This design was run with modified .lib files in place of the original ASAP7 PDK's. Gate delays, capacitances and power were changed (see the excerpt below), so these are not the results of the original ASAP7. The PDK's .lef, .gds and wire RC files are unchanged.

`src/rtl/rw_req_scheduler.sv`:
```
// rw_req_scheduler
//   Front end for the single read/write transaction FSM. Round-robin picks
//   one of NUM_REQ requesters and drives a level read/write command, holding
//   it stable for the whole transaction. A failed transaction is re-issued
//   after a gap of idle cycles. A hung transaction is abandoned after TIMEOUT
//   cycles. A one-cycle response goes back to the granted requester.
//
// Ports
//   clk, rst             clock, synchronous active-high reset
//   req_valid/ready      per-requester handshake (ready: one-hot accept pulse)
//   req_write/page/wdata per-requester command, page and write data
//   rsp_valid            one-hot response pulse
//   rsp_ok/timeout/rdata response status and read data
//   read/write           level command to the transaction FSM
//   FSMmempage           page for the transaction FSM
//   data_from_OS         write data for the transaction FSM
//   read_write_FSM_done  transaction FSM done pulse
//   isValueReadCorrect   transaction FSM success flag, valid with done
//   data_to_OS           transaction FSM read data
module rw_req_scheduler #(
  parameter int NUM_REQ   = 2,
  parameter int MAX_RETRY = 3,
  parameter int RETRY_GAP = 4,
  parameter int TIMEOUT   = 1024
) (
  input  logic                     clk,
  input  logic                     rst,
  input  logic [NUM_REQ-1:0]       req_valid,
  input  logic [NUM_REQ-1:0]       req_write,
  input  logic [NUM_REQ-1:0][15:0] req_page,
  input  logic [NUM_REQ-1:0][63:0] req_wdata,
  output logic [NUM_REQ-1:0]       req_ready,
  output logic [NUM_REQ-1:0]       rsp_valid,
  output logic                     rsp_ok,
  output logic                     rsp_timeout,
  output logic [63:0]              rsp_rdata,
  output logic                     read,
  output logic                     write,
  output logic [15:0]              FSMmempage,
  output logic [63:0]              data_from_OS,
  input  logic                     read_write_FSM_done,
  input  logic                     isValueReadCorrect,
  input  logic [63:0]              data_to_OS
);

  localparam int GW   = (NUM_REQ > 1) ? $clog2(NUM_REQ) : 1;
  localparam int TW   = $clog2(TIMEOUT + 1);
  localparam int RW   = $clog2(MAX_RETRY + 2);
  localparam int GAPW = $clog2(RETRY_GAP + 1);

  typedef enum logic [2:0] {S_IDLE, S_ISSUE, S_WAIT, S_GAP, S_RESP} state_t;

  state_t            state_q, state_d;
  logic [GW-1:0]     ptr_q, ptr_d;
  logic [GW-1:0]     gnt_q, gnt_d;
  logic              wr_q, wr_d;
  logic [15:0]       page_q, page_d;
  logic [63:0]       wdata_q, wdata_d;
  logic [RW-1:0]     retry_q, retry_d;
  logic [TW-1:0]     timer_q, timer_d;
  logic [GAPW-1:0]   gap_q, gap_d;
  logic              ok_q, ok_d;
  logic              to_q, to_d;
  logic [63:0]       rdata_q, rdata_d;

  // Round-robin search: first valid requester at or after ptr_q.
  logic              gnt_found;
  logic [GW-1:0]     gnt_idx;
  logic [GW:0]       scan;

  always_comb begin
    gnt_found = 1'b0;
    gnt_idx   = '0;
    scan      = '0;
    for (int k = 0; k < NUM_REQ; k++) begin
      scan = {1'b0, ptr_q} + (GW+1)'(k);
      if (scan >= (GW+1)'(NUM_REQ)) scan = scan - (GW+1)'(NUM_REQ);
      if (!gnt_found && req_valid[scan[GW-1:0]]) begin
        gnt_found = 1'b1;
        gnt_idx   = scan[GW-1:0];
      end
    end
  end

  always_comb begin
    state_d = state_q;
    ptr_d   = ptr_q;
    gnt_d   = gnt_q;
    wr_d    = wr_q;
    page_d  = page_q;
    wdata_d = wdata_q;
    retry_d = retry_q;
    timer_d = timer_q;
    gap_d   = gap_q;
    ok_d    = ok_q;
    to_d    = to_q;
    rdata_d = rdata_q;
    case (state_q)
      S_IDLE: begin
        if (gnt_found) begin
          gnt_d   = gnt_idx;
          wr_d    = req_write[gnt_idx];
          page_d  = req_page[gnt_idx];
          wdata_d = req_wdata[gnt_idx];
          retry_d = '0;
          ptr_d   = (gnt_idx == GW'(NUM_REQ-1)) ? '0 : gnt_idx + GW'(1);
          state_d = S_ISSUE;
        end
      end
      S_ISSUE: begin
        timer_d = '0;
        state_d = S_WAIT;
      end
      S_WAIT: begin
        timer_d = timer_q + TW'(1);
        if (read_write_FSM_done) begin
          if (isValueReadCorrect) begin
            ok_d    = 1'b1;
            to_d    = 1'b0;
            rdata_d = wr_q ? 64'd0 : data_to_OS;
            state_d = S_RESP;
          end else if (retry_q < RW'(MAX_RETRY)) begin
            retry_d = retry_q + RW'(1);
            gap_d   = '0;
            state_d = S_GAP;
          end else begin
            ok_d    = 1'b0;
            to_d    = 1'b0;
            rdata_d = '0;
            state_d = S_RESP;
          end
        // ISSUE is the attempt's first cycle, so the timer reaching
        // TIMEOUT-1 here leaves the command live for exactly TIMEOUT cycles.
        end else if (timer_q == TW'(TIMEOUT-2)) begin
          ok_d    = 1'b0;
          to_d    = 1'b1;
          rdata_d = '0;
          state_d = S_RESP;
        end
      end
      S_GAP: begin
        if (gap_q == GAPW'(RETRY_GAP-1)) state_d = S_ISSUE;
        else                             gap_d   = gap_q + GAPW'(1);
      end
      S_RESP: state_d = S_IDLE;
      default: state_d = S_IDLE;
    endcase
  end

  always_ff @(posedge clk) begin
    if (rst) begin
      state_q <= S_IDLE;
      ptr_q   <= '0;
      gnt_q   <= '0;
      wr_q    <= 1'b0;
      page_q  <= '0;
      wdata_q <= '0;
      retry_q <= '0;
      timer_q <= '0;
      gap_q   <= '0;
      ok_q    <= 1'b0;
      to_q    <= 1'b0;
      rdata_q <= '0;
    end else begin
      state_q <= state_d;
      ptr_q   <= ptr_d;
      gnt_q   <= gnt_d;
      wr_q    <= wr_d;
      page_q  <= page_d;
      wdata_q <= wdata_d;
      retry_q <= retry_d;
      timer_q <= timer_d;
      gap_q   <= gap_d;
      ok_q    <= ok_d;
      to_q    <= to_d;
      rdata_q <= rdata_d;
    end
  end

  // Command drops combinationally in the done cycle so the transaction FSM,
  // back in its hold state, never sees a stale level and restarts.
  logic cmd_live;
  logic in_resp;
  assign cmd_live = ((state_q == S_ISSUE) || (state_q == S_WAIT)) &&
                    !read_write_FSM_done && !rst;
  assign in_resp  = (state_q == S_RESP) && !rst;

  assign read         = cmd_live & ~wr_q;
  assign write        = cmd_live &  wr_q;
  assign FSMmempage   = rst ? 16'd0 : page_q;
  assign data_from_OS = rst ? 64'd0 : wdata_q;

  assign req_ready   = ((state_q == S_IDLE) && gnt_found && !rst) ?
                       (NUM_REQ'(1) << gnt_idx) : '0;
  assign rsp_valid   = in_resp ? (NUM_REQ'(1) << gnt_q) : '0;
  assign rsp_ok      = in_resp & ok_q;
  assign rsp_timeout = in_resp & to_q;
  assign rsp_rdata   = in_resp ? rdata_q : 64'd0;

endmodule

```
`config.mk`:
```
export PLATFORM = asap7
export DESIGN_NAME = rw_req_scheduler
export DESIGN_NICKNAME = d
export VERILOG_FILES = /design/src/rtl/rw_req_scheduler.sv
export SDC_FILE = /design/constraint.sdc
export NUM_CORES = 1
export LEC_CHECK = 0
export ABC_AREA = 0
export BUFFER_PORTS_ARGS = -buffer_cell BUFx4_ASAP7_75t_R
export CAP_MARGIN = 0
export CORE_ASPECT_RATIO = 1.5
export CORE_UTILIZATION = 45
export CORNER = WC
export CTS_CLUSTER_SIZE = 8
export DETAILED_ROUTE_END_ITERATION = 10
export GPL_TIMING_DRIVEN = 0
export PLACE_DENSITY = 0.86
export SYNTH_ARGS = -nofsm -noshare
export SYNTH_HDL_FRONTEND = slang
export SYNTH_SLANG_ARGS = --single-unit
export WC_NLDM_LIB_FILES = /design/modified/asap7sc7p5t_AO_RVT_SS_nldm_211120.lib /design/modified/asap7sc7p5t_INVBUF_RVT_SS_nldm_220122.lib /design/modified/asap7sc7p5t_OA_RVT_SS_nldm_211120.lib /design/modified/asap7sc7p5t_SIMPLE_RVT_SS_nldm_211120.lib /design/modified/asap7sc7p5t_SEQ_RVT_SS_nldm_220123.lib
```
`constraint.sdc`:
```
# times in ps, capacitances in fF
create_clock -name clk -period 815 [get_ports clk]
set_input_delay 81.5 -clock clk [delete_from_list [all_inputs] [get_ports clk]]
set_output_delay 81.5 -clock clk [all_outputs]
set_load 5 [all_outputs]
```
`asap7_excerpts/config.mk`:
```
# From asap7/config.mk (excerpt)
# The design's config.mk overrides what is set with ?=.
export DONT_USE_CELLS          = *x1p*_ASAP7* *xp*_ASAP7*
export DONT_USE_CELLS          += SDF* ICG*
export IO_PLACER_H             ?= M4
export IO_PLACER_V             ?= M5
export PLACE_DENSITY ?= 0.60
export MIN_ROUTING_LAYER       ?= M2
export MIN_CLK_ROUTING_LAYER   ?= M4
export MAX_ROUTING_LAYER       ?= M7
```
`asap7_excerpts/tech.lef`:
```
# From asap7/lef/asap7_tech_1x_201209.lef (excerpt)
LAYER M2
  TYPE ROUTING ;
  DIRECTION HORIZONTAL ;
  WIDTH 0.018 ;
  PITCH 0.045 0.036 ;
END M2
LAYER M3
  TYPE ROUTING ;
  DIRECTION VERTICAL ;
  PITCH 0.036 ;
  WIDTH 0.018 ;
END M3
LAYER M4
  TYPE ROUTING ;
  DIRECTION HORIZONTAL ;
  PITCH 0.048 ;
  WIDTH 0.024 ;
END M4
LAYER M5
  TYPE ROUTING ;
  DIRECTION VERTICAL ;
  PITCH 0.048 ;
  WIDTH 0.024 ;
END M5
LAYER M6
  TYPE ROUTING ;
  DIRECTION HORIZONTAL ;
  PITCH 0.064 ;
  WIDTH 0.032 ;
END M6
LAYER M7
  TYPE ROUTING ;
  DIRECTION VERTICAL ;
  PITCH 0.064 ;
  WIDTH 0.032 ;
  TYPE ROUTING ;
  DIRECTION VERTICAL ;
END M7
# From asap7/lef/asap7sc7p5t_28_R_1x_220121a.lef (excerpt)
SITE asap7sc7p5t
  CLASS CORE ;
  SIZE 0.054 BY 0.270 ;
END asap7sc7p5t
```
`asap7_excerpts/setRC.tcl`:
```
# From asap7/setRC.tcl (excerpt)
# Resistance in kohm and capacitance in fF, per um of wire. Final timing uses extracted values instead.
set_layer_rc -layer M2 -resistance 4.62311E-02 -capacitance 1.84542E-01
set_layer_rc -layer M3 -resistance 3.63251E-02 -capacitance 1.53955E-01
set_layer_rc -layer M4 -resistance 2.03083E-02 -capacitance 1.89434E-01
set_layer_rc -layer M5 -resistance 1.93005E-02 -capacitance 1.71593E-01
set_layer_rc -layer M6 -resistance 1.18619E-02 -capacitance 1.76146E-01
set_layer_rc -layer M7 -resistance 1.25311E-02 -capacitance 1.47030E-01
set_wire_rc -signal -resistance 3.23151E-02 -capacitance 1.73323E-01
set_wire_rc -clock -resistance 5.13971E-02 -capacitance 1.44549E-01
```
`asap7_excerpts/modified/cells.lib`:
```
/* Modified .lib (not the original ASAP7 values) */
/* An excerpt, not the whole library; the values are the modified ones that the flow read. It holds,
   for a selection of cell families, the type with the most instances after synthesis of run 1. Some
   cells of the worst setup path after synthesis of run 1 are included. Delay tables are given for
   some arcs of that path, cut to the rows and columns near its slews and loads. The other tables
   are samples, cut to their first index points. All files have the units and conditions of the
   first. Everything else is left out. */
/* /design/modified/asap7sc7p5t_AO_RVT_SS_nldm_211120.lib (modified) */
library (asap7sc7p5t_AO_RVT_SS_nldm_211120) {
  delay_model : table_lookup;
  capacitive_load_unit (1,ff);
  leakage_power_unit : "1pW";
  time_unit : "1ps";
  voltage_unit : "1V";
  nom_voltage : 0.63;
  lu_table_template (delay_template_7x7_x1) {
    variable_1 : input_net_transition;
    variable_2 : total_output_net_capacitance;
  }
  power_lut_template (power_template_7x7_x1) {
    variable_1 : input_transition_time;
    variable_2 : total_output_net_capacitance;
  }
  cell (AO222x2_ASAP7_75t_R) {
    area : 0.17496;
    leakage_power () {
      value : 3624.98;
    }
    pin (Y) {
      direction : output;
      function : "(A1 * A2) + (B1 * B2) + (C1 * C2)";
      timing () {
        related_pin : "A1";
        timing_sense : positive_unate;
        timing_type : combinational;
        cell_rise (delay_template_7x7_x1) {
          index_1 ("5, 10");
          index_2 ("1.44, 2.88, 5.76");
          values ( \
            "24.1754, 28.3379, 35.3089", \
            "25.158, 29.3185, 36.2842" \
          );
        }
      }
      internal_power () {
        related_pin : "C2";
        when : "(!A1 * !A2 * !B1 * !B2 * C1)";
        rise_power (power_template_7x7_x1) {
          index_1 ("5, 10");
          index_2 ("1.44, 2.88");
          values ( \
            "0.135192, 0.139901", \
            "0.13414, 0.138934" \
          );
        }
      }
    }
    pin (A1) {
      direction : input;
      capacitance : 0.490697;
    }
    pin (A2) {
      direction : input;
      capacitance : 0.461761;
    }
    pin (B1) {
      direction : input;
      capacitance : 0.487717;
    }
    pin (B2) {
      direction : input;
      capacitance : 0.446435;
    }
    pin (C1) {
      direction : input;
      capacitance : 0.531024;
    }
    pin (C2) {
      direction : input;
      capacitance : 0.488956;
    }
  }
}
/* /design/modified/asap7sc7p5t_INVBUF_RVT_SS_nldm_220122.lib (modified) */
library (asap7sc7p5t_INVBUF_RVT_SS_nldm_211120) {
  lu_table_template (delay_template_7x7_x1) {
    variable_1 : input_net_transition;
    variable_2 : total_output_net_capacitance;
  }
  cell (BUFx2_ASAP7_75t_R) {
    area : 0.0729;
    leakage_power () {
      value : 2055.63;
    }
    pin (Y) {
      direction : output;
      function : "A";
      timing () {
        related_pin : "A";
        timing_sense : positive_unate;
        timing_type : combinational;
        cell_rise (delay_template_7x7_x1) {
          index_1 ("5, 10, 20, 40, 80, 160");
          index_2 ("2.88, 5.76, 11.52");
          values ( \
            "32.6753, 43.3019, 63.8521", \
            "34.7882, 45.3055, 65.9455", \
            "38.6874, 49.3239, 69.883", \
            "46.1955, 56.8418, 77.3087", \
            "57.5702, 68.356, 88.9671", \
            "73.3775, 84.2454, 104.981" \
          );
        }
      }
    }
    pin (A) {
      direction : input;
      capacitance : 0.39507;
    }
  }
  cell (INVx1_ASAP7_75t_R) {
    area : 0.04374;
    leakage_power () {
      value : 898.091;
    }
    pin (Y) {
      direction : output;
      function : "!A";
      timing () {
        related_pin : "A";
        timing_sense : negative_unate;
        timing_type : combinational;
        cell_rise (delay_template_7x7_x1) {
          index_1 ("5, 10");
          index_2 ("0.72, 1.44, 2.88");
          values ( \
            "7.45202, 10.9675, 17.909", \
            "8.77913, 12.3188, 19.2683" \
          );
        }
      }
    }
    pin (A) {
      direction : input;
      capacitance : 0.44565;
    }
  }
}
/* /design/modified/asap7sc7p5t_OA_RVT_SS_nldm_211120.lib (modified) */
library (asap7sc7p5t_OA_RVT_SS_nldm_211120) {
  lu_table_template (delay_template_7x7_x1) {
    variable_1 : input_net_transition;
    variable_2 : total_output_net_capacitance;
  }
  cell (OA21x2_ASAP7_75t_R) {
    area : 0.10206;
    leakage_power () {
      value : 1971.59;
    }
    pin (Y) {
      direction : output;
      function : "(A1 * B) + (A2 * B)";
      timing () {
        related_pin : "A1";
        timing_sense : positive_unate;
        timing_type : combinational;
        cell_rise (delay_template_7x7_x1) {
          index_1 ("5, 10, 20");
          index_2 ("1.44, 2.88");
          values ( \
            "24.1578, 28.7996", \
            "25.3827, 30.0309", \
            "28.1446, 32.7706" \
          );
        }
      }
    }
    pin (A1) {
      direction : input;
      capacitance : 0.461705;
    }
    pin (A2) {
      direction : input;
      capacitance : 0.488632;
    }
    pin (B) {
      direction : input;
      capacitance : 0.478447;
    }
  }
}
/* /design/modified/asap7sc7p5t_SIMPLE_RVT_SS_nldm_211120.lib (modified) */
library (asap7sc7p5t_SIMPLE_RVT_SS_nldm_211120) {
  lu_table_template (delay_template_7x7_x1) {
    variable_1 : input_net_transition;
    variable_2 : total_output_net_capacitance;
  }
  power_lut_template (power_template_7x7_x1) {
    variable_1 : input_transition_time;
    variable_2 : total_output_net_capacitance;
  }
  cell (AND3x1_ASAP7_75t_R) {
    area : 0.08748;
    leakage_power () {
      value : 1718.89;
    }
    pin (Y) {
      direction : output;
      function : "(A * B * C)";
      timing () {
        related_pin : "A";
        timing_sense : positive_unate;
        timing_type : combinational;
        cell_rise (delay_template_7x7_x1) {
          index_1 ("5, 10, 20");
          index_2 ("0.72, 1.44, 2.88");
          values ( \
            "35.9229, 42.4578, 53.7949", \
            "37.2789, 43.7753, 55.1448", \
            "40.3871, 46.9026, 58.2641" \
          );
        }
      }
    }
    pin (A) {
      direction : input;
      capacitance : 0.570615;
    }
    pin (B) {
      direction : input;
      capacitance : 0.531578;
    }
    pin (C) {
      direction : input;
      capacitance : 0.530757;
    }
  }
  cell (NAND2x1_ASAP7_75t_R) {
    area : 0.08748;
    leakage_power () {
      value : 1468.66;
    }
    pin (Y) {
      direction : output;
      function : "(!A) + (!B)";
      timing () {
        related_pin : "A";
        timing_sense : negative_unate;
        timing_type : combinational;
        cell_rise (delay_template_7x7_x1) {
          index_1 ("5, 10, 20");
          index_2 ("0.72, 1.44, 2.88");
          values ( \
            "13.7375, 18.0935, 26.622", \
            "15.2465, 19.6399, 28.2037", \
            "18.4932, 22.8599, 31.424" \
          );
        }
      }
    }
    pin (A) {
      direction : input;
      capacitance : 1.07288;
    }
    pin (B) {
      direction : input;
      capacitance : 1.07236;
    }
  }
  cell (NOR2x1_ASAP7_75t_R) {
    area : 0.08748;
    leakage_power () {
      value : 1339;
    }
    pin (Y) {
      direction : output;
      function : "(!A * !B)";
      timing () {
        related_pin : "B";
        timing_sense : negative_unate;
        timing_type : combinational;
        cell_fall (delay_template_7x7_x1) {
          index_1 ("80, 160");
          index_2 ("2.88, 5.76");
          values ( \
            "53.331, 72.9106", \
            "73.7734, 100.813" \
          );
        }
      }
      internal_power () {
        related_pin : "B";
        rise_power (power_template_7x7_x1) {
          index_1 ("5, 10, 20");
          index_2 ("0.72, 1.44");
          values ( \
            "0.211294, 0.214369", \
            "0.205629, 0.209318", \
            "0.201059, 0.20406" \
          );
        }
      }
    }
    pin (A) {
      direction : input;
      capacitance : 0.770968;
    }
    pin (B) {
      direction : input;
      capacitance : 0.783636;
    }
  }
  cell (OR3x1_ASAP7_75t_R) {
    area : 0.08748;
    leakage_power () {
      value : 925.34;
    }
    pin (Y) {
      direction : output;
      function : "(A) + (B) + (C)";
      timing () {
        related_pin : "A";
        timing_sense : positive_unate;
        timing_type : combinational;
        cell_rise (delay_template_7x7_x1) {
          index_1 ("5, 10, 20");
          index_2 ("0.72, 1.44");
          values ( \
            "12.128, 15.2005", \
            "13.2275, 16.315", \
            "15.4201, 18.4913" \
          );
        }
      }
    }
    pin (A) {
      direction : input;
      capacitance : 0.549179;
    }
    pin (B) {
      direction : input;
      capacitance : 0.510903;
    }
    pin (C) {
      direction : input;
      capacitance : 0.511424;
    }
  }
}
/* /design/modified/asap7sc7p5t_SEQ_RVT_SS_nldm_220123.lib (modified) */
library (asap7sc7p5t_SEQ_RVT_SS_nldm_220123) {
  lu_table_template (delay_template_7x7) {
    variable_1 : input_net_transition;
    variable_2 : total_output_net_capacitance;
  }
  power_lut_template (passive_power_template_7x1) {
    variable_1 : input_transition_time;
  }
  cell (DFFHQNx1_ASAP7_75t_R) {
    area : 0.2916;
    leakage_power () {
      value : 2644.52;
    }
    pin (QN) {
      direction : output;
      function : "IQN";
      timing () {
        related_pin : "CLK";
        timing_sense : non_unate;
        timing_type : rising_edge;
        cell_rise (delay_template_7x7) {
          index_1 ("5, 10");
          index_2 ("0.72, 1.44");
          values ( \
            "59.9373, 66.5852", \
            "61.5094, 68.1528" \
          );
        }
      }
    }
    pin (CLK) {
      direction : input;
      capacitance : 0.477903;
      internal_power () {
        when : "(!D * !QN)";
        fall_power (passive_power_template_7x1) {
          index_1 ("5, 10");
          values ( \
            "0.636336, 0.633371" \
          );
        }
      }
    }
    pin (D) {
      direction : input;
      capacitance : 0.561457;
    }
    ff (IQN,IQNN) {
      clocked_on : "CLK";
      next_state : "!D";
    }
  }
}
```
# results with the modified .lib
# --- Yosys cells after proc, flatten, opt, wreduce, memory -nomap -nowiden ---
# Index checks and enable logic that the tools add are counted.
word_totals:
  out_inout_bits: 152
  word_cells: 118
  ff_bits: 169
  inputBits: 232
classes:
  bitwise: 5
  n_mux: 52
  shift: 2
  n_reduce_logical: 20
  order_cmp: 6
  addsub: 7
  eq_ne: 14
op_table:
  columns: ["operator", "n"]
  rows:
  - ["$mux W64", 9]
  - ["$mux W16", 3]
  - ["$mux W3", 14]
  - ["$pmux W11 S2", 1]
  - ["$mux W1", 20]
  - ["$ne A2 B2 Y1 const B", 6]
  - ["$pmux W3 S2", 2]
  - ["$pmux W3 S4", 1]
  - ["$add A11 B1 Y11 const B", 1]
  - ["$eq A11 B10 Y1 const B", 1]
  - ["$reduce_and A5 Y1", 2]
  - ["$eq A3 B2 Y1 const B", 3]
  - ["$reduce_bool A2 Y1", 4]
  - ["$add A3 B1 Y3 const B", 2]
  - ["$logic_and A1 B1 Y1", 6]
  - ["$lt A1 B2 Y1 const B", 3]
  - ["$ne A3 B3 Y1 const B", 2]
  - ["$reduce_and A3 Y1", 2]
  - ["$and A1 B1 Y1", 4]
  - ["$mux W2", 2]
  - ["$shl A1 B1 Y2 const A", 2]
  - ["$eq A3 B1 Y1 const B", 1]
  - ["$eq A3 B3 Y1 const B", 1]
  - ["$logic_not A1 Y1", 3]
  - ["10 further kinds", 11]

# --- Logic depth before layout (Yosys ltp) ---
# Gate-level depths: netlist of run 1.
depth:
  word_depth: 11
  depth_mapped: 9
  ltp_nobuf: 5

# --- Least setup slack after synthesis of run 1 ---
# OpenSTA, ideal clock, no wires.
synth_timing:
  kind: "input to output"
  start: "input port rst"
  end: "output port data_from_OS[60]"
  setup_slack_ps: 369.3
  t_arrival_ps: 364.2
  n_path_buf: 4
  stages: 5
  required_time_ps: 733.5
  path_cell_list: "BUFx2 > BUFx2 > BUFx2 > BUFx2 > NOR2x1"
synth_via:
  elab_chain_len: 1
synth_rtl:
  columns: ["item", "line", "rtl"]
  rows:
  - ["from (decl)", "27", "input logic rst,"]
  - ["$mux W64", "191", "assign data_from_OS = rst ? 64'd0 : wdata_q;"]
  - ["to (decl)", "40", "output logic [63:0] data_from_OS,"]
# No other way between the ends.

# --- Worst setup path in the final report of run 1 ---
layout_timing:
  start: "register state_q[1]"
  end: "output port rsp_rdata[53]"
layout_via:
  elab_chain_len: 3
layout_rtl:
  columns: ["item", "line", "rtl"]
  rows:
  - ["from (decl)", "53", "state_t state_q, state_d;"]
  - ["from (signal assigned)", "165", "state_q <= state_d;"]
  - ["$eq A3 B3 Y1", "186", "assign in_resp = (state_q == S_RESP) && !rst;"]
  - ["$logic_and A1 B1 Y1", "186", null]
  - ["$mux W64", "198", "assign rsp_rdata = in_resp ? rdata_q : 64'd0;"]
  - ["to (decl)", "36", "output logic [63:0] rsp_rdata,"]
# No other way between the ends.

# --- The excerpt's cells in the synthesized netlist of run 1 ---
synth_cells_by_type:
  columns: ["cell_type", "n", "total_area_um2"]
  rows:
  - ["NOR2x1", 220, 19.246]
  - ["DFFHQNx1", 169, 49.280]
  - ["AO222x2", 81, 14.172]
  - ["BUFx2", 68, 4.957]
  - ["INVx1", 46, 2.012]
  - ["AND3x1", 16, 1.400]
  - ["OR3x1", 15, 1.312]
  - ["NAND2x1", 10, 0.875]
  - ["OA21x2", 8, 0.816]
  - ["other types (19)", 191, 25.559]
  - ["all cells", 824, 119.629]

# --- Cell delays on the worst setup path before layout of run 1 ---
# OpenSTA, ideal clock, no wires.
synth_launch:
  kind: "input to output"
  input_arrival_ps: 81.5
synth_path_arcs:
  columns: ["cell_type", "arc", "edge_in_out", "in_slew_ps", "load_fF", "cell_delay_ps"]
  rows:
  - ["BUFx2", "A to Y", "rise to rise", 0.0, 3.41, 32.5]
  - ["BUFx2", "A to Y", "rise to rise", 33.1, 3.95, 47.6]
  - ["BUFx2", "A to Y", "rise to rise", 37.5, 6.36, 58.0]
  - ["BUFx2", "A to Y", "rise to rise", 55.7, 9.85, 75.9]
  - ["NOR2x1", "B to Y", "rise to fall", 82.8, 5.00, 68.7]
synth_path_end:
  t_arrival_ps: 364.2
  required_time_ps: 733.5
  setup_slack_ps: 369.3

# results with the modified .lib
==> impl_metrics.tcl, run 1 <==
set metrics [dict create \
    grt_use_m2_pct 23.9 \
    leakage_nw 3220 \
    drt-m2-wl_um 1110 \
    grt_pass1_vias 10630 \
    dp_slack_ps 284 \
    dieArea_sq_um 336 \
    hold_viol 0 \
    layout_commonest_cell "BUFx4" \
    powerDensity_nw_per_um2 5090 \
    layout_common_cells "BUFx4 (382), BUFx2 (231), NOR2x1 (220), DFFHQNx1 (169), AO222x2 (81)" \
    syn_inst 824 \
    timing.slew.headroom_pct 67.2 \
    critPathLaunchType "flop" \
    ant_nets 0 \
    top_usage_layer "M3" \
    cts_setup_buffers 0 \
    die_y_um 22.0 \
    insertion_delay_ps 130 \
    timing.final.crit_share_pct 80.9 \
    portBuffers 381 \
    dpl_cell_area_sq_um 163 \
    m4_usage_pct 8.01 \
    global_route.usage.total_pct 13.1 \
    max_freq_mhz 1520 \
    hold_end "to_q$_SDFFE_PP0P_" \
    gp_congestion 0.603 \
    path_max_fanout 10 \
    numCtsBuffers 17 \
    synth_warnings 1 \
    grt_use_m3_pct 27.4 \
    min_period_ps 659 \
    clock_sinks 169 \
    rows 73 \
    grt_pass1_wl_um 5540 \
    drtIter0Drc 245 \
    fillers 1084 \
    r2r.worst_path.cells 6 \
    dr_wl_m3_um 1800 \
    wl_per_cell_um 2.37 \
    critPathKind "flop to output pin" \
    first_pass_iters 4 \
    post-route-drc-count 0 \
    cts_root_buf "BUFx4" \
    start_util_pct 45.7 \
    maxSlewViolCount 0 \
    fin_nets 1619 \
    fin_util_pct 68.8 \
    ir_drop_v 0.00198 \
    ys_ff_latch 169 \
    seq_area_frac_synth_pct 41.2 \
    grt_max_degree 17 \
    io_pins 384 \
    n_antenna_cell 0 \
    tns_ps 0 \
    critical_path_arrival_ps 578 \
    hold_start "read_write_FSM_done" \
    via_per_inst 6.88 \
    core_area_sq_um 262 \
    crit_slowest_cell "BUFx2" \
    cp-end-kind "output pin" \
    cts_htree_levels 4 \
    cp_cell_sequence "BUFx6f > NAND2x1 > OR3x1 > BUFx2 > BUFx2 > BUFx2 > NOR2x1 > BUFx4" \
    min_path_cells 3 \
    gr-total-overflow 0 \
    r2r-start "state_q[0]$_SDFFE_PP0P_" \
    dr_wl_m4_um 574 \
    status "finished clean" \
    rsz0062_at_grt "no" \
    crit_top_cell "BUFx2" \
    r2r_slack_ps 380 \
    clockBufferDepth 2 \
    finalClockSkew_ps 7.80 \
    drv_cap 0 \
    area_growth_pct 50.6 \
    syn_avg_cell_area_sq_um 0.145 \
    routed_wl_um 3670 \
    cts_tree "built" \
    required_ps 734 \
    vias 10634 \
    timing.rr.end "wdata_q[8]$_SDFFE_PP0P_" \
    fin_ws_ps 156 \
    min_path_type "primary input to flop" \
    tightest_slew_ps 105 \
    worst_path_largest_cell_delay_ps 81 \
    die_w_um 15.3 \
    final-seq-area_sq_um 49.3 \
    finalSetupViolCount 0 \
    drive_gt1_share_pct 58.8 \
    final_cell_area_sq_um 180 \
    multi_input_area_sq_um 50.5 \
    syn-cell-area_sq_um 120 \
    synth_cell_types 28 \
    cts.clk_slew.worst_paths_ps 27 \
    synth_nets 1056 \
    dp_hpwl_um 2630 \
]
-- synthesized netlist by cell type --
library cell  count  share of area [%]
OAI22x1           1               0.12
INVx3             1              0.061
NOR2x1          220                 16
OR4x1             5               0.43
AND3x1           16                1.2
AND4x1            4               0.34
NOR3x1            1               0.13
DFFHQNx1        169                 41
AOI211x1          3               0.44
NAND2x2           2               0.24
AO32x1           66                6.4
OR3x1            15                1.1
AO21x1            6               0.44
OR2x2             3               0.22
INVx1            46                1.7
OR5x1             3               0.29
AOI21x1           8               0.78
NAND2x1          10               0.73
OAI21x1           3               0.29
BUFx2            68                4.1
BUFx12f          11                2.4
AND2x2            4               0.29
BUFx3             4               0.29
AOI221x1          1               0.17
OA21x2            8               0.68
BUFx6f           64                7.8
BUFx10            1               0.17
AO222x2          81                 12
-- power by group --
part / internal (mW) / total (mW) / switching [mW]
Combinational: 0.198 / 0.328 / 0.127
Sequential: 0.367 / 0.386 / 0.0185
Clock: 0.130 / 0.202 / 0.0716
-- worst max-delay path: cells and delay by family (launching register included) --
family | cells | cell delay [ps]
simple gates | 3 | 79
buf+inv | 5 | 294
flops | 1 | 69
-- layout make-up --
class | instances | share of cell area [%]
Timing Repair Buffer | 544 | 28.2
Multi-Input combinational cell | 460 | 28.1
Sequential cell | 169 | 27.4
Buffer | 148 | 9.84
Clock buffer | 25 | 2.45
Tap cell | 146 | 2.36
Inverter | 47 | 1.16
Clock inverter | 6 | 0.575
-- timing repair --
| item | in CTS | in global routing |
|---|---|---|
| gates resized for setup | 0 | 0 |
| hold endpoints to repair | 82 | 0 |
| hold buffers | 163 | 0 |
-- through the flow --
step | total power, mW | instances | hold slack, ps
floorplan | 0.576 | 824 | 64.9
global route | 0.934 | 1545 | 5.82
detailed placement | 0.668 | 1351 | 67.1
finish | 0.916 | 1545 | 13.5
CTS | 0.909 | 1545 | 8.64
global placement | 0.667 | 1351 | 66.7
-- routing by layer --
metal	part of all wire, %	up-vias
M7	0	-
M6	0	0
M1	-	4030
M5	5.2	4
M3	49	894
M4	16	195
M2	30	5511
-- registers in the layout, summed over array words and instances, names as in the netlist --
register  cells
gap_q         3
gnt_q         1
ok_q          1
page_q       16
ptr_q         1
rdata_q      64
retry_q       3
state_q       3
timer_q      11
to_q          1
wdata_q      64
wr_q          1
-- worst max path at each step --
stage                                        from          endpoint  slack (ps)  depth (start not counted)
final                     state_q[1]$_SDFFE_PP0P_     rsp_rdata[53]         156                          8
after global routing      state_q[1]$_SDFFE_PP0P_     rsp_rdata[58]         125                          8
after CTS                 state_q[1]$_SDFFE_PP0P_     rsp_rdata[53]         151                          8
after detailed placement                      rst  data_from_OS[60]         284                          6
after global placement                        rst  data_from_OS[20]         275                          6
after floorplan                               rst  data_from_OS[60]         369                          5
-- kinds of logic (layout without fill, tap and decap cells) --
| family | after synthesis | after routing | synth area share (%) |
|---|---|---|---|
| AND/OR/NAND/NOR | 283 | 283 | 21.0 |
| AO/OA/AOI/OAI | 177 | 177 | 21.2 |
| buffers and inverters | 195 | 770 | 16.6 |
| flip-flops | 169 | 169 | 41.2 |
Power figures use the tool's default switching activity.
==> run 2: changes to the inputs <==
--- a/config.mk
+++ b/config.mk
@@ -14,7 +14,7 @@
 export CTS_CLUSTER_SIZE = 8
 export DETAILED_ROUTE_END_ITERATION = 10
 export GPL_TIMING_DRIVEN = 0
-export PLACE_DENSITY = 0.86
+export PLACE_DENSITY = 0.89
 export SYNTH_ARGS = -nofsm -noshare
 export SYNTH_HDL_FRONTEND = slang
 export SYNTH_SLANG_ARGS = --single-unit
==> constraint.sdc (replaced) <==
# times in ps, capacitances in fF
create_clock -name clk -period 606 [get_ports clk]
set_input_delay 60.6 -clock clk [delete_from_list [all_inputs] [get_ports clk]]
set_output_delay 60.6 -clock clk [all_outputs]
set_load 5 [all_outputs]
# results with the modified .lib
==> impl_metrics.tcl, run 2 (synthesis gave the netlist of run 1 again) <==
set metrics [dict create \
    ir_drop_v 0.00263 \
    finalSetupViolCount 0 \
    required_ps 545 \
    post-route-drc-count 0 \
    die_y_um 22.0 \
    first_pass_iters 4 \
    critical_path_arrival_ps 522 \
    area_growth_pct 64.7 \
    fin_nets 1845 \
    wl_per_cell_um 2.58 \
    critPathKind "flop to output pin" \
    grt_use_m3_pct 30.7 \
    top_regs "rdata_q: 64 flops, wdata_q: 64 flops, page_q: 16 flops" \
    timing.final.crit_share_pct 96.1 \
    grt_use_m2_pct 27.2 \
    tns_ps 0 \
    gr-total-overflow 0 \
    place_inst 1351 \
    min_path_type "primary input to flop" \
    clock_sinks 169 \
    powerDensity_nw_per_um2 6410 \
    n_antenna_cell 0 \
    path_max_fanout 19 \
    rows 73 \
    global_route.usage.total_pct 14.6 \
    timing.slew.headroom_pct 67.0 \
    crit_top_cell "BUFx3" \
    cts_htree_levels 4 \
    finalClockSkew_ps 8.42 \
    crit_slowest_cell "BUFx4" \
    cts_root_buf "BUFx4" \
    gp_congestion 0.606 \
    cp_cell_sequence "BUFx3 > AND3x1 > AND4x1 > BUFx3 > BUFx4" \
    die_w_um 15.3 \
    tightest_slew_ps 106 \
    layout_commonest_cell "BUFx2" \
    clockBufferDepth 2 \
    maxSlewViolCount 0 \
    critPathLaunchType "flop" \
    drive_gt1_share_pct 64.5 \
    rsz0062_at_grt "no" \
    crit_start "state_q[2]$_SDFFE_PP0P_" \
    worst_path_largest_cell_delay_ps 77 \
    via_per_inst 7.06 \
    stdcell_count 1771 \
    max_freq_mhz 1720 \
    layout_common_cells "BUFx2 (454), BUFx4 (382), NOR2x1 (220), DFFHQNx1 (169), AO222x2 (81)" \
    core_area_sq_um 262 \
    r2r_slack_ps 127 \
    r2r-start "state_q[2]$_SDFFE_PP0P_" \
    cp_num_cells 5 \
    grt_pass1_vias 11256 \
    ant_nets 0 \
    cp_top_family "buffers and inverters" \
    drv_cap 0 \
    cts.clk_slew.worst_paths_ps 28 \
    cp-end-kind "output pin" \
    grt_pass1_wl_um 6120 \
    vias 12495 \
    timing.hold.ws_ps 14.4 \
    top_usage_layer "M3" \
    timing.rr.end "wdata_q[28]$_SDFFE_PP0P_" \
    start_util_pct 45.7 \
    grt_max_degree 20 \
    portBuffers 381 \
    cts_tree "built" \
    io_pins 384 \
    path_buf_inv 3 \
    leakage_nw 3460 \
    hold_viol 0 \
    endpoint "req_ready[1]" \
    min_period_ps 582 \
    m4_usage_pct 7.79 \
    routed_wl_um 4560 \
    drtIter0Drc 305 \
    dieArea_sq_um 336 \
    dp_hpwl_um 2680 \
    numCtsBuffers 17 \
    status "finished clean" \
    r2r.worst_path.cells 7 \
    insertion_delay_ps 134 \
]
run 2: worst reg2reg max path: cells and delay by family, from the launching register on:
family	cells	stage delay, ps
AOI/OAI and AO/OA	1	40
buffers and inverters	4	226
DFF	1	66
and+or+nand+nor	2	131
run 2: stage by stage:
| step | power (mW) | utilization (%) | setup slack [ps] | instance area [sq um] |
|---|---|---|---|---|
| after floorplan | 0.774 | - | 193 | 120 |
| after global placement | 0.895 | 62.2 | 104 | 163 |
| after detailed placement | 0.899 | 62.2 | 107 | 163 |
| after CTS | 1.22 | 72.1 | 7.83 | 189 |
| after global routing | 1.28 | 75.2 | 2.15 | 197 |
| final | 1.26 | 75.2 | 23.9 | 197 |
run 2: metal layers:
metal,wire length (um),vias up
M1,-,4482
M2,1260,6380
M3,2250,1381
M4,778,252
M5,279,0
M6,0,0
M7,0,-
run 2: power breakdown:
part | internal (mW) | total [mW] | switching [mW]
logic | 0.289 | 0.480 | 0.189
clock network | 0.156 | 0.261 | 0.105
registers | 0.494 | 0.522 | 0.0283
total | 0.938 | 1.26 | 0.322
run 2: what timing repair did:
item,4_1_cts,5_1_grt
setup buffers,0,0
hold endpoints to repair,148,114
setup endpoints to repair,21,22
pin swaps,0,0
hold buffers,277,114
resized for setup,4,4
run 2: worst min path at each step:
stage                     startpoint                       end  slack (ps)  depth (start not counted)
3_3_place_gp   gap_q[2]$_SDFFE_PP0P_     gap_q[2]$_SDFFE_PP0P_          67                          2
5_1_grt                 req_valid[1]   state_q[1]$_SDFFE_PP0P_           4                          3
4_1_cts               data_to_OS[24]  rdata_q[24]$_SDFFE_PP0P_         -10                          3
2_1_floorplan  gap_q[2]$_SDFFE_PP0P_     gap_q[2]$_SDFFE_PP0P_          65                          2
6_report                req_valid[1]   state_q[1]$_SDFFE_PP0P_          14                          3
3_5_place_dp   gap_q[2]$_SDFFE_PP0P_     gap_q[2]$_SDFFE_PP0P_          67                          2
run 2: final cells by class:
type	count	area, sq um
clock buffers	20	3.75
plain buffers	146	17.7
fillers	866	64.8
inverters	47	2.08
multi-input cells	460	50.5
repair buffers	772	67.4
clock inverters	11	1.95
well taps	146	4.26
flip-flops and latches	169	49.3
==> run 3: changes to the inputs <==
==> constraint.sdc (replaced) <==
# times in ps, capacitances in fF
create_clock -name clk -period 606 [get_ports clk]
set_input_delay 90.9 -clock clk [delete_from_list [all_inputs] [get_ports clk]]
set_output_delay 90.9 -clock clk [all_outputs]
set_load 5 [all_outputs]
# results with the modified .lib
==> impl_metrics.tcl, run 3 (synthesis gave the netlist of run 1 again) <==
set metrics [dict create \
    tns_ps 0 \
    r2r_slack_ps 152 \
    leakage_nw 3220 \
    dieArea_sq_um 336 \
    max_freq_mhz 1700 \
    place_inst 1351 \
    worst_path_largest_cell_delay_ps 74 \
    grt_pass1_wl_um 5460 \
    die_w_um 15.3 \
    ant_nets 0 \
    layout_common_cells "BUFx4 (382), BUFx2 (225), NOR2x1 (220), DFFHQNx1 (169), AO222x2 (81)" \
    cts.clk_slew.worst_paths_ps 28 \
    drive_gt1_share_pct 58.7 \
    path_buf_inv 3 \
    critPathLaunchType "flop" \
    crit_top_cell "BUFx3" \
    cts_tree "built" \
    top_regs "rdata_q: 64 flops, wdata_q: 64 flops, page_q: 16 flops" \
    wl_per_cell_um 2.53 \
    min_path_type "primary input to flop" \
    insertion_delay_ps 134 \
    numCtsBuffers 17 \
    finalClockSkew_ps 10.7 \
    first_pass_iters 4 \
    timing.final.crit_share_pct 96.9 \
    status "finished clean" \
    critical_path_arrival_ps 497 \
    cp-end-kind "output pin" \
    fin_nets 1618 \
    crit_slowest_cell "BUFx4" \
    cts_htree_levels 4 \
    stdcell_count 1544 \
    finalSetupViolCount 0 \
    io_pins 384 \
    hold_viol 0 \
    start_util_pct 45.7 \
    layout_commonest_cell "BUFx4" \
    maxSlewViolCount 0 \
    timing.slew.headroom_pct 67.2 \
    routed_wl_um 3900 \
    clockBufferDepth 2 \
    dp_hpwl_um 2680 \
    via_per_inst 7.03 \
    cp_cell_sequence "BUFx3 > AND3x1 > OAI21x1 > AOI211x1 > BUFx3 > BUFx4" \
    rows 73 \
    core_area_sq_um 262 \
    grt_pass1_vias 10323 \
    drv_cap 0 \
    global_route.usage.total_pct 13.0 \
    die_y_um 22.0 \
    n_antenna_cell 0 \
    ir_drop_v 0.00253 \
    grt_max_degree 20 \
    clock_sinks 169 \
    path_max_fanout 19 \
    required_ps 515 \
    cts_root_buf "BUFx4" \
    fillers 1046 \
    min_period_ps 587 \
    portBuffers 381 \
    powerDensity_nw_per_um2 6700 \
    post-route-drc-count 0 \
    tightest_slew_ps 105 \
    vias 10861 \
    gp_congestion 0.606 \
    cp_top_family "buffers and inverters" \
    critPathKind "flop to output pin" \
    final-seq-area_sq_um 49.3 \
    area_growth_pct 51.0 \
    drtIter0Drc 240 \
    multi_input_area_sq_um 50.5 \
    gr-total-overflow 0 \
]
==> run 3: worst reg2reg max path, stage delays in order (launching register included) <==
cell and delay, ps:
DFFHQNx1 66, BUFx3 39, AND3x1 63, AND4x1 64, BUFx5 61, BUFx2 77
AO222x2 39, BUFx2 27
==> run 3: path summary, 6_finish.rpt <==
| check | startpoint | end | cells after the start |
|---|---|---|---|
| max | state_q[2]$_SDFFE_PP0P_ | req_ready[0] | 6 |
| min | data_to_OS[38] | rdata_q[38]$_SDFFE_PP0P_ | 3 |
| max reg2reg | state_q[2]$_SDFFE_PP0P_ | wr_q$_SDFFE_PP0P_ | 7 |
| min reg2reg | gap_q[2]$_SDFFE_PP0P_ | gap_q[2]$_SDFFE_PP0P_ | 2 |
==> run 3: per-layer routing <==
metal | vias to the layer above | routed length (um) | global-route usage (%)
M1 | 4028 | - | -
M2 | 5594 | 1140 | 24.0
M3 | 1053 | 1930 | 26.9
M4 | 186 | 617 | 7.79
M5 | 0 | 216 | 5.08
M6 | 0 | 0 | 0
M7 | - | 0 | 0
==> run 3: final cells by class <==
class	instances	share of cell area [%]
clock inverters	11	1.08
flip-flops and latches	169	27.3
repair buffers	546	28.3
plain buffers	145	9.83
inverters	47	1.15
clock buffers	20	2.07
multi-input cells	460	28.0
well taps	146	2.36
==> run 3: stage by stage <==
step,worst slack (ps),total power [mW],utilization [%],instance area (sq um),hold slack [ps]
floorplan,141,0.774,-,120,64.9
global placement,43.1,0.895,62.2,163,66.7
detailed placement,46.2,0.899,62.2,163,67.3
CTS,1.18,1.19,68.1,178,0.0792
global route,-5.07,1.23,69.0,181,8.44
finish,18.6,1.21,69.0,181,21.2
==> run 3: what timing repair did <==
action | 4_1_cts | 5_1_grt
endpoints found under the setup margin | 22 | 25
resized for setup | 8 | 4
setup buffers | 0 | 2
hold buffers | 133 | 30
hold endpoints to repair | 78 | 26
==> run 3: where the power goes <==
part,switching (mW),internal [mW]
clock,0.102,0.156
sequential,0.0263,0.494
combinational,0.172,0.256
total,0.301,0.906
